File: src/rtl/load_store_unit.sv
// Memory-stage load/store unit: turns byte/half/word accesses into full-word
// memory traffic, with a read-modify-write pass for sub-word stores.
module load_store_unit #(
    parameter int ADDR_W = 32
) (
    input  logic              clk,
    input  logic              rst_n,
    input  logic              req,
    input  logic              we,
    input  logic [1:0]        size,
    input  logic              uns,
    input  logic [ADDR_W-1:0] addr,
    input  logic [31:0]       wdata,
    output logic              busy,
    output logic [31:0]       rdata,
    output logic              rvalid,
    output logic              misaligned,
    output logic [ADDR_W-1:0] mem_addr,
    output logic [31:0]       mem_wdata,
    output logic              mem_we,
    input  logic [31:0]       mem_rdata
);

    typedef enum logic {IDLE, MERGE} state_t;

    state_t              state_q, state_d;
    logic [ADDR_W-3:0]   word_addr_q;
    logic [1:0]          lane_q;
    logic                half_q;
    logic [31:0]         merge_word_q;
    logic [15:0]         wdata_q;
    logic [31:0]         rdata_q;
    logic                rvalid_q;
    logic                misaligned_q;

    logic                is_word, is_half, aligned, in_idle;
    logic                load_fire, misalign_fire, word_store, start_merge;
    logic [7:0]          byte_sel;
    logic [15:0]         half_sel;
    logic [31:0]         load_val;
    logic [31:0]         merged;

    // Size 11 behaves as a word access.
    assign is_word = size[1];
    assign is_half = (size == 2'b01);
    assign aligned = is_word ? (addr[1:0] == 2'b00) :
                     is_half ? ~addr[0] : 1'b1;

    assign in_idle       = (state_q == IDLE);
    assign load_fire     = in_idle && req && !we && aligned;
    assign misalign_fire = in_idle && req && !aligned;
    assign word_store    = in_idle && req && we && aligned && is_word;
    assign start_merge   = in_idle && req && we && aligned && !is_word;

    assign byte_sel = mem_rdata[{addr[1:0], 3'b000} +: 8];
    assign half_sel = mem_rdata[{addr[1], 4'b0000} +: 16];

    always_comb begin
        load_val = mem_rdata;
        if (!is_word) begin
            if (is_half)
                load_val = {{16{~uns & half_sel[15]}}, half_sel};
            else
                load_val = {{24{~uns & byte_sel[7]}}, byte_sel};
        end
    end

    // Replace the latched target lane(s) with store data; other lanes keep the read word.
    generate
        for (genvar gi = 0; gi < 4; gi++) begin : g_lane
            localparam logic [1:0] LANE = 2'(gi);
            logic hit;
            assign hit = half_q ? (lane_q[1] == LANE[1]) : (lane_q == LANE);
            assign merged[8*gi +: 8] = !hit ? merge_word_q[8*gi +: 8] :
                                       half_q ? wdata_q[8*(gi%2) +: 8] : wdata_q[7:0];
        end
    endgenerate

    always_comb begin
        state_d = state_q;
        case (state_q)
            IDLE:    if (start_merge) state_d = MERGE;
            MERGE:   state_d = IDLE;
            default: state_d = IDLE;
        endcase
    end

    assign busy      = start_merge;
    assign mem_we    = rst_n && ((state_q == MERGE) || word_store);
    assign mem_addr  = (state_q == MERGE) ? {word_addr_q, 2'b00} : {addr[ADDR_W-1:2], 2'b00};
    assign mem_wdata = (state_q == MERGE) ? merged : wdata;

    always_ff @(posedge clk) begin
        if (!rst_n) begin
            state_q      <= IDLE;
            word_addr_q  <= '0;
            lane_q       <= '0;
            half_q       <= 1'b0;
            merge_word_q <= '0;
            wdata_q      <= '0;
            rdata_q      <= '0;
            rvalid_q     <= 1'b0;
            misaligned_q <= 1'b0;
        end else begin
            state_q      <= state_d;
            rvalid_q     <= load_fire;
            misaligned_q <= misalign_fire;
            if (load_fire)
                rdata_q <= load_val;
            if (start_merge) begin
                word_addr_q  <= addr[ADDR_W-1:2];
                lane_q       <= addr[1:0];
                half_q       <= is_half;
                merge_word_q <= mem_rdata;
                wdata_q      <= wdata[15:0];
            end
        end
    end

    assign rdata      = rdata_q;
    assign rvalid     = rvalid_q;
    assign misaligned = misaligned_q;

endmodule

File: config.mk
export PLATFORM = ihp-sg13g2
export DESIGN_NAME = load_store_unit
export DESIGN_NICKNAME = d
export VERILOG_FILES = /design/src/rtl/load_store_unit.sv
export SDC_FILE = /design/constraint.sdc
export NUM_CORES = 1
export LEC_CHECK = 0
export BUFFER_PORTS_ARGS = -buffer_cell sg13g2_buf_1
export CAP_MARGIN = 20
export CELL_PAD_IN_SITES_DETAIL_PLACEMENT = 0
export CELL_PAD_IN_SITES_GLOBAL_PLACEMENT = 1
export CORE_ASPECT_RATIO = 0.6
export CORE_UTILIZATION = 32
export DETAILED_ROUTE_END_ITERATION = 7
export MAX_ROUTING_LAYER = Metal4
export PLACE_DENSITY_LB_ADDON = 0.3
export SLEW_MARGIN = 20
export SYNTH_ARGS = -nofsm -noshare
export SYNTH_HDL_FRONTEND = slang
export SYNTH_SLANG_ARGS = --single-unit
File: constraint.sdc
create_clock -name clk -period 1 [get_ports clk]
set_input_delay 0.05 -clock clk [delete_from_list [all_inputs] [get_ports clk]]
set_output_delay 0.05 -clock clk [all_outputs]
set_load 0.05 [all_outputs]
==> flow_summary.ini, run 1 <==
[cells_and_area]
n_antenna_cell = 0
seq_area_um2 = 5690
num-fill-cells = 2069
finalNetCount = 1392
fin_cells = 1299
area_growth_pct = 72.6
multi_input_area_um2 = 5810
layout-drive-gt1-share_pct = 23.5
post-route-util_pct = 56.5

[drt]
first_pass_iters = 4
wl_metal4_um = 325
avgRoutedWirePerCell_um = 28.4
route.detailed.drc = 0
drtIter0Drc = 327
routed_wl_mm = 36.9
vias_per_cell = 5.32
wl_metal3_mm = 17.6
final_antenna_net_count = 0
route.layer.metal2.wl_mm = 18.9
via_count = 6905

[placement]
place_hpwl_mm = 28.0
routabilityCongestion = 0.635
pre_cts_slack_ns = -0.141
placedCellCount = 1126
port_buffers = 200

[timing]
fin_skew_ns = 0.00649
relSlewSlack_pct = 88.8
rsz0062_at_grt = yes
drv_fanout = 1
period_share_pct = 137
setup_viol = 177
setup_slack_ns = -0.370
totalNegativeSetupSlack_ns = -31.44
worstMarginPinSlew_ns = 0.281
finalHoldViolCount = 0
drv_slew = 0
timing.fmax_mhz = 730
finalCriticalPeriod_ns = 1.37

[worst_setup_path]
cp-end-kind = output pin
required_ns = 0.95
critPathBufInv = 4
r2r_cells = 8
r2r_slack_ns = -0.24
cpPeakStageDelay_ns = 0.22
startpoint_type = register
timing.rr.start = state_q
worstSetupPathType = register to output pin
worstPathMaxFanout = 8
critical_path.cell_chain = buf_1, inv_2, a21oi_2, buf_8, mux2_1, mux2_1, buf_8
cp_top_family = buffers and inverters
arrival_ns = 1.32
r2r_end = rdata[9]
cp_slowest_cell = dfrbpq_2

[yosys]
synth_area_um2 = 12700
yosysTopAreaCell = dfrbpq_1
yosysTopAreaCellShare_pct = 44.7
synth_area_per_cell_um2 = 17.6
synth_most_common_cell = o21ai_1
synth_cells = 720
synth_ff_type = dfrbpq_1
ys_seq_area_share_pct = 44.7
synth_common_cells = o21ai_1 (118), dfrbpq_1 (116), mux2_1 (102)
synthTopCellsByArea = dfrbpq_1 (45%), mux2_1 (15%), o21ai_1 (8.4%)
synth_cell_types = 26
ys_ff_latch = 116
yosysWarnings = 1

[cts]
cts_sinks = 116
htree_levels = 5
cts_tree = done
cts-root-buf = buf_8
cts_buffers = 49
path_clk_slew_ns = 0.02
clock_path_buffers = 3
insertion_delay_ns = 0.37

[power]
vdd.ir_drop.worst_v = 0.0194
report.power.total_uw = 15600
p_per_area_nw_per_um2 = 710
p_leak_uw = 1.29

[floorplan]
io_pins = 203
die_area_um2 = 55300
fp.dieH_um = 189
num_rows = 40
chipWidth_um = 292
core_region_area_um2 = 38800
initial_utilization_pct = 32.7
taps = 0

[flow_run]
cap_violations = 0

[min_path]
hold_depth = 4
min_to = merge_word_q[7]
hp-class = input port to register
hp-start = mem_rdata[7]

[global_route]
track_usage_pct = 12.0
grt_pass1_wl_mm = 55.2
grt_max_degree = 17
grt_overflow = 0
grt_pass1_vias = 7706
antenna_found_initial = 0

[run_status]
status = complete, but fails checks
violations = max-fanout violations, negative setup slack
-- power by group --
part,switching (uW),internal [uW]
clock,1960,4770
sequential,61.1,6490
combinational,1120,1160
total,3150,12400
-- worst reg2reg max path: stages (launching register included) --
cell and delay [ns]:
dfrbpq_2 0.20, buf_2 0.08, nor2b_2 0.07, buf_1 0.08
nand4_1 0.17, buf_8 0.17, buf_8 0.09, a221oi_1 0.12
a21oi_1 0.11
-- final cells by class --
cell class,instances,area share (%)
Multi-Input combinational cell,516,26.5
Timing Repair Buffer,480,36.2
Sequential cell,116,25.9
Tie cell,118,3.91
Clock inverter,12,0.298
Clock buffer,49,6.86
Inverter,8,0.248
-- how the worst max path moves through the flow --
stage          depth (start not counted)  slack [ns]      start       endpoint
6_report                               7       -0.37     half_q   mem_wdata[4]
3_5_place_dp                           7       -0.14    size[1]       rdata[5]
5_1_grt                                7       -0.47     half_q   mem_wdata[4]
2_1_floorplan                          4       0.004    state_q         mem_we
4_1_cts                                6       -0.40  lane_q[0]  mem_wdata[17]
3_3_place_gp                           6       -0.12    addr[1]      rdata[30]
-- cell families after synthesis --
| group | Yosys count | synth area share [%] |
|---|---|---|
| compound gates | 197 | 14.8 |
| other cells | 2 | 0.114 |
| buf+inv | 86 | 11.4 |
| simple gates | 216 | 14.3 |
| flops | 116 | 44.7 |
| mux | 103 | 14.7 |
-- sequential cells by signal (all words and copies together), names as in the netlist --
register	flops
state_q	1
half_q	1
lane_q	2
word_addr_q	30
merge_word_q	32
wdata_q	16
misaligned	1
rdata	32
rvalid	1
-- metal layers --
layer | part of all wire, % | global-route usage (%) | up-vias
Metal1 | - | - | 3690
Metal2 | 51 | 19.3 | 3148
Metal3 | 48 | 15.6 | 67
Metal4 | 0.88 | 0.0543 | 0
Metal5 | 0 | - | -
-- repair_timing --
item	4_1_cts	5_1_grt
endpoints found under the setup margin	158	179
hold buffers	77	0
setup buffers	28	20
hold endpoints to repair	99	0
pin swaps	137	24
gates resized for setup	186	78
-- placed cells by master, fill, tap and decap left out --
master	synthesis	layout
inv_2	0	3
inv_4	0	1
dfrbpq_2	0	3
buf_16	15	69
nand4_1	10	10
buf_4	5	4
buf_2	16	36
nor2_1	4	3
tielo	1	2
o21ai_1	118	118
mux2_2	1	12
mux2_1	102	91
nand2_1	91	89
nand2_2	0	2
and3_1	1	1
a221oi_1	10	10
buf_8	12	134
a21oi_1	59	21
dfrbpq_1	116	113
buf_1	30	209
nor3_2	0	1
inv_1	8	16
nor2b_2	0	1
nor2_2	0	1
and4_1	1	1
nand3_1	88	88
dlygate4sd3_1	0	77
nand2b_1	11	11
and2_1	3	3
a21oi_2	0	38
or2_1	4	4
a21o_1	10	10
tiehi	1	116
nor2b_1	2	1
-- metrics by stage --
step | cell area [um2] | hold WS [ns]
finish | 21900 | 0.0367
global route | 21900 | 0.0409
CTS | 21300 | 0.0176
detailed placement | 16300 | 0.230
global placement | 16300 | 0.229
floorplan | 13600 | 0.155
Note: power is estimated with default switching activity, not from simulation.
==> inputs of run 2 (changes only) <==
Settings changed: SKIP_CTS_REPAIR_TIMING set to 1.
==> flow_summary.ini, run 2 (same netlist as run 1, synthesis figures left out) <==
[run_status]
status = complete, but fails checks
violations = max-fanout violations, negative setup slack

[timing]
rsz0062_at_grt = yes
setup_slack_ns = -0.366
fin_skew_ns = 0.00470
totalNegativeSetupSlack_ns = -33.48
drv_slew = 0
drv_fanout = 1
worstMarginPinSlew_ns = 0.282
setup_viol = 178
relSlewSlack_pct = 88.8
finalHoldViolCount = 0
timing.fmax_mhz = 732
finalCriticalPeriod_ns = 1.37
period_share_pct = 137

[drt]
first_pass_iters = 4
route.detailed.drc = 0
routed_wl_mm = 36.5
vias_per_cell = 5.33
final_antenna_net_count = 0
via_count = 6842
drtIter0Drc = 293
avgRoutedWirePerCell_um = 28.4

[placement]
placed_area_um2 = 16300
routabilityCongestion = 0.635
place_hpwl_mm = 28.0
port_buffers = 200

[global_route]
antenna_found_initial = 0
track_usage_pct = 11.1
grt_pass1_wl_mm = 50.6
grt_max_degree = 17
grt_overflow = 0
grt_pass1_vias = 7059

[cells_and_area]
layout-drive-gt1-share_pct = 22.3
layout_commonest_cell = buf_1
num-fill-cells = 2120
post-route-util_pct = 55.2
n_antenna_cell = 0
most-common-layout-cells = buf_1 (208), buf_8 (134), o21ai_1 (118), tiehi (116), dfrbpq_1 (113)
finalInstanceArea_um2 = 21400
multi_input_area_um2 = 5790
finalNetCount = 1377
seq_area_um2 = 5690
area_growth_pct = 68.6

[cts]
htree_levels = 5
insertion_delay_ns = 0.37
path_clk_slew_ns = 0.03
cts_buffers = 49
cts-root-buf = buf_8
clock_path_buffers = 3
cts_tree = done
cts_sinks = 116

[worst_setup_path]
arrival_ns = 1.32
r2r_cells = 8
startpoint_type = register
required_ns = 0.95
worstSetupPathType = register to output pin
r2r_end = rdata[9]
cp-end-kind = output pin
r2r_slack_ns = -0.24
worstPathMaxFanout = 5
timing.rr.start = state_q

[power]
clkPwrFrac_pct = 43.4
p_leak_uw = 1.31
p_per_area_nw_per_um2 = 724
p_sw_uw = 3130
p_comb_share_pct = 14.4
p_seq_share_pct = 42.2
vdd.ir_drop.worst_v = 0.0190
p_sw_share_pct = 20.2
p_int_uw = 12400

[floorplan]
fp.dieH_um = 189
io_pins = 203
core_region_area_um2 = 38800
die_area_um2 = 55300
chipWidth_um = 292
initial_utilization_pct = 32.7
taps = 0
num_rows = 40

[min_path]
hp-start = mem_rdata[29]
min_to = merge_word_q[29]
hold_depth = 3
hp-class = input port to register

[flow_run]
cap_violations = 0
[run 2: metrics by stage]
| stage | setup WS (ns) | hold slack (ns) | cells | power, uW |
|---|---|---|---|---|
| after floorplan | 0.00437 | 0.155 | 836 | 7600 |
| after CTS | -0.449 | -0.165 | 1187 | 15100 |
| after global placement | -0.120 | 0.229 | 1126 | 8330 |
| after global routing | -0.478 | 0.00560 | 1284 | 16000 |
| after detailed placement | -0.141 | 0.230 | 1126 | 8330 |
| final | -0.366 | 0.00970 | 1284 | 15500 |
[run 2: final cells by class]
class,instances,share of cell area [%]
multi-input combinational,516,27.0
tie,118,4.00
clock inverter,12,0.305
inverter,8,0.220
sequential,116,26.6
timing repair buffer,465,34.9
clock buffer,49,7.02
[run 2: worst max path at each step]
stage	startpoint	end	slack [ns]	cells after the start
5_1_grt	lane_q[0]	mem_wdata[17]	-0.48	6
6_report	lane_q[0]	mem_wdata[18]	-0.37	6
2_1_floorplan	state_q	mem_we	0.004	4
3_3_place_gp	addr[1]	rdata[30]	-0.12	6
4_1_cts	half_q	mem_wdata[26]	-0.45	5
3_5_place_dp	size[1]	rdata[5]	-0.14	7
[run 2: power groups by stage]
stage / clock, uW / sequential (uW) / combinational [uW]
finish: 6730 / 6550 / 2220
detailed placement: 0 / 6590 / 1740
floorplan: 0 / 6690 / 918
global route: 7070 / 6560 / 2370
CTS: 6790 / 6550 / 1740
global placement: 0 / 6590 / 1730
[run 2: worst max-delay path, stage by stage, from the launching register on]
cell      delay [ns]
dfrbpq_2        0.20
inv_2           0.04
o21ai_1         0.12
buf_2           0.15
mux2_1          0.20
mux2_1          0.15
buf_8           0.10
[run 2: layer usage]
layer	vias to the layer above	part of all wire (%)	routed length, um	GRT usage (%)
Metal5	-	0	0	-
Metal4	0	0.99	361	0.0543
Metal3	62	48	17600	15.1
Metal2	3121	51	18600	17.1
Metal1	3659	-	-	-
==> inputs of run 3 (changes only) <==
Settings changed: RECOVER_POWER set to 25.
==> flow_summary.ini, run 3 (same netlist as run 1, synthesis figures left out) <==
[placement]
place_hpwl_mm = 28.0
routabilityCongestion = 0.635
port_buffers = 200

[cells_and_area]
area_growth_pct = 68.6
most-common-layout-cells = buf_1 (208), buf_8 (134), o21ai_1 (118), tiehi (116), dfrbpq_1 (113)
n_antenna_cell = 0
layout-drive-gt1-share_pct = 22.2
layout_commonest_cell = buf_1
num-fill-cells = 2120
seq_area_um2 = 5690
finalNetCount = 1377
post-route-util_pct = 55.2
multi_input_area_um2 = 5780

[floorplan]
chipWidth_um = 292
num_rows = 40
die_area_um2 = 55300
taps = 0
initial_utilization_pct = 32.7
fp.dieH_um = 189
core_region_area_um2 = 38800
io_pins = 203

[cts]
cts_tree = done
htree_levels = 5
cts_buffers = 49
cts_sinks = 116
cts-root-buf = buf_8
clock_path_buffers = 3
path_clk_slew_ns = 0.03
insertion_delay_ns = 0.37

[drt]
via_count = 6842
first_pass_iters = 4
drtIter0Drc = 292
avgRoutedWirePerCell_um = 28.4
wl_metal3_mm = 17.6
wl_metal4_um = 330
route.detailed.drc = 0
final_antenna_net_count = 0
routed_wl_mm = 36.5
route.layer.metal2.wl_mm = 18.6
maxUsedRoutingLayer = Metal4
vias_per_cell = 5.33

[worst_setup_path]
required_ns = 0.95
timing.rr.start = state_q
worstSetupPathType = register to output pin
worstPathMaxFanout = 5
arrival_ns = 1.32
startpoint_type = register
r2r_end = rdata[9]
cp-end-kind = output pin
r2r_cells = 8
r2r_slack_ns = -0.30

[global_route]
grt_pass1_wl_mm = 50.6
grt_overflow = 0
antenna_found_initial = 0
grt_pass1_vias = 7059
track_usage_pct = 11.1
grt_max_degree = 17

[timing]
worstMarginPinSlew_ns = 0.282
fin_skew_ns = 0.00464
period_share_pct = 137
timing.fmax_mhz = 732
finalCriticalPeriod_ns = 1.37
relSlewSlack_pct = 88.8
finalHoldViolCount = 0
drv_fanout = 1
setup_viol = 179
setup_slack_ns = -0.366
rsz0062_at_grt = yes
drv_slew = 0

[min_path]
hp-start = mem_rdata[29]
min_to = merge_word_q[29]
hp-class = input port to register
hold_depth = 3

[run_status]
violations = max-fanout violations, negative setup slack
status = complete, but fails checks

[power]
report.power.total_uw = 15500
p_per_area_nw_per_um2 = 724
p_leak_uw = 1.31
vdd.ir_drop.worst_v = 0.0190

[flow_run]
cap_violations = 0
run 3: how the worst max path moves through the flow:
stage	start	to	slack [ns]	cells past startpoint
finish	lane_q[0]	mem_wdata[18]	-0.37	6
global route	lane_q[0]	mem_wdata[17]	-0.48	6
CTS	half_q	mem_wdata[26]	-0.45	5
detailed placement	size[1]	rdata[5]	-0.14	7
global placement	addr[1]	rdata[30]	-0.12	6
floorplan	state_q	mem_we	0.004	4
run 3: where the power goes:
group	total (uW)	switching, uW	internal, uW
registers	6550	60.4	6490
logic	2220	1110	1120
clock network	6730	1960	4770
total	15500	3130	12400
run 3: final cells by class:
cell class                      count  share of cell area, %
Timing Repair Buffer              465                   34.9
Inverter                            8                  0.220
Sequential cell                   116                   26.6
Multi-Input combinational cell    516                   27.0
Clock buffer                       49                   7.02
Tie cell                          118                   4.00
Clock inverter                     12                  0.305
run 3: layer usage:
metal | global-route usage (%) | vias to the layer above
Metal3 | 15.1 | 64
Metal4 | 0.0543 | 0
Metal1 | - | 3660
Metal5 | - | -
Metal2 | 17.1 | 3118
run 3: worst max-delay path, cell delays in order (launching register included):
cell      delay, ns
dfrbpq_2       0.20
inv_2          0.04
o21ai_1        0.12
buf_2          0.15
mux2_1         0.20
mux2_1         0.15
buf_8          0.10
run 3: through the flow:
stage               TNS [ns]  setup slack [ns]  hold WS (ns)  cells  area, um2
global route          -52.17            -0.478       0.00560   1284      21400
finish                -40.04            -0.366       0.00970   1284      21400
floorplan                  0           0.00437         0.155    836      13600
global placement       -7.74            -0.120         0.229   1126      16300
CTS                   -29.07            -0.449        -0.165   1187      17900
detailed placement    -10.51            -0.141         0.230   1126      16300
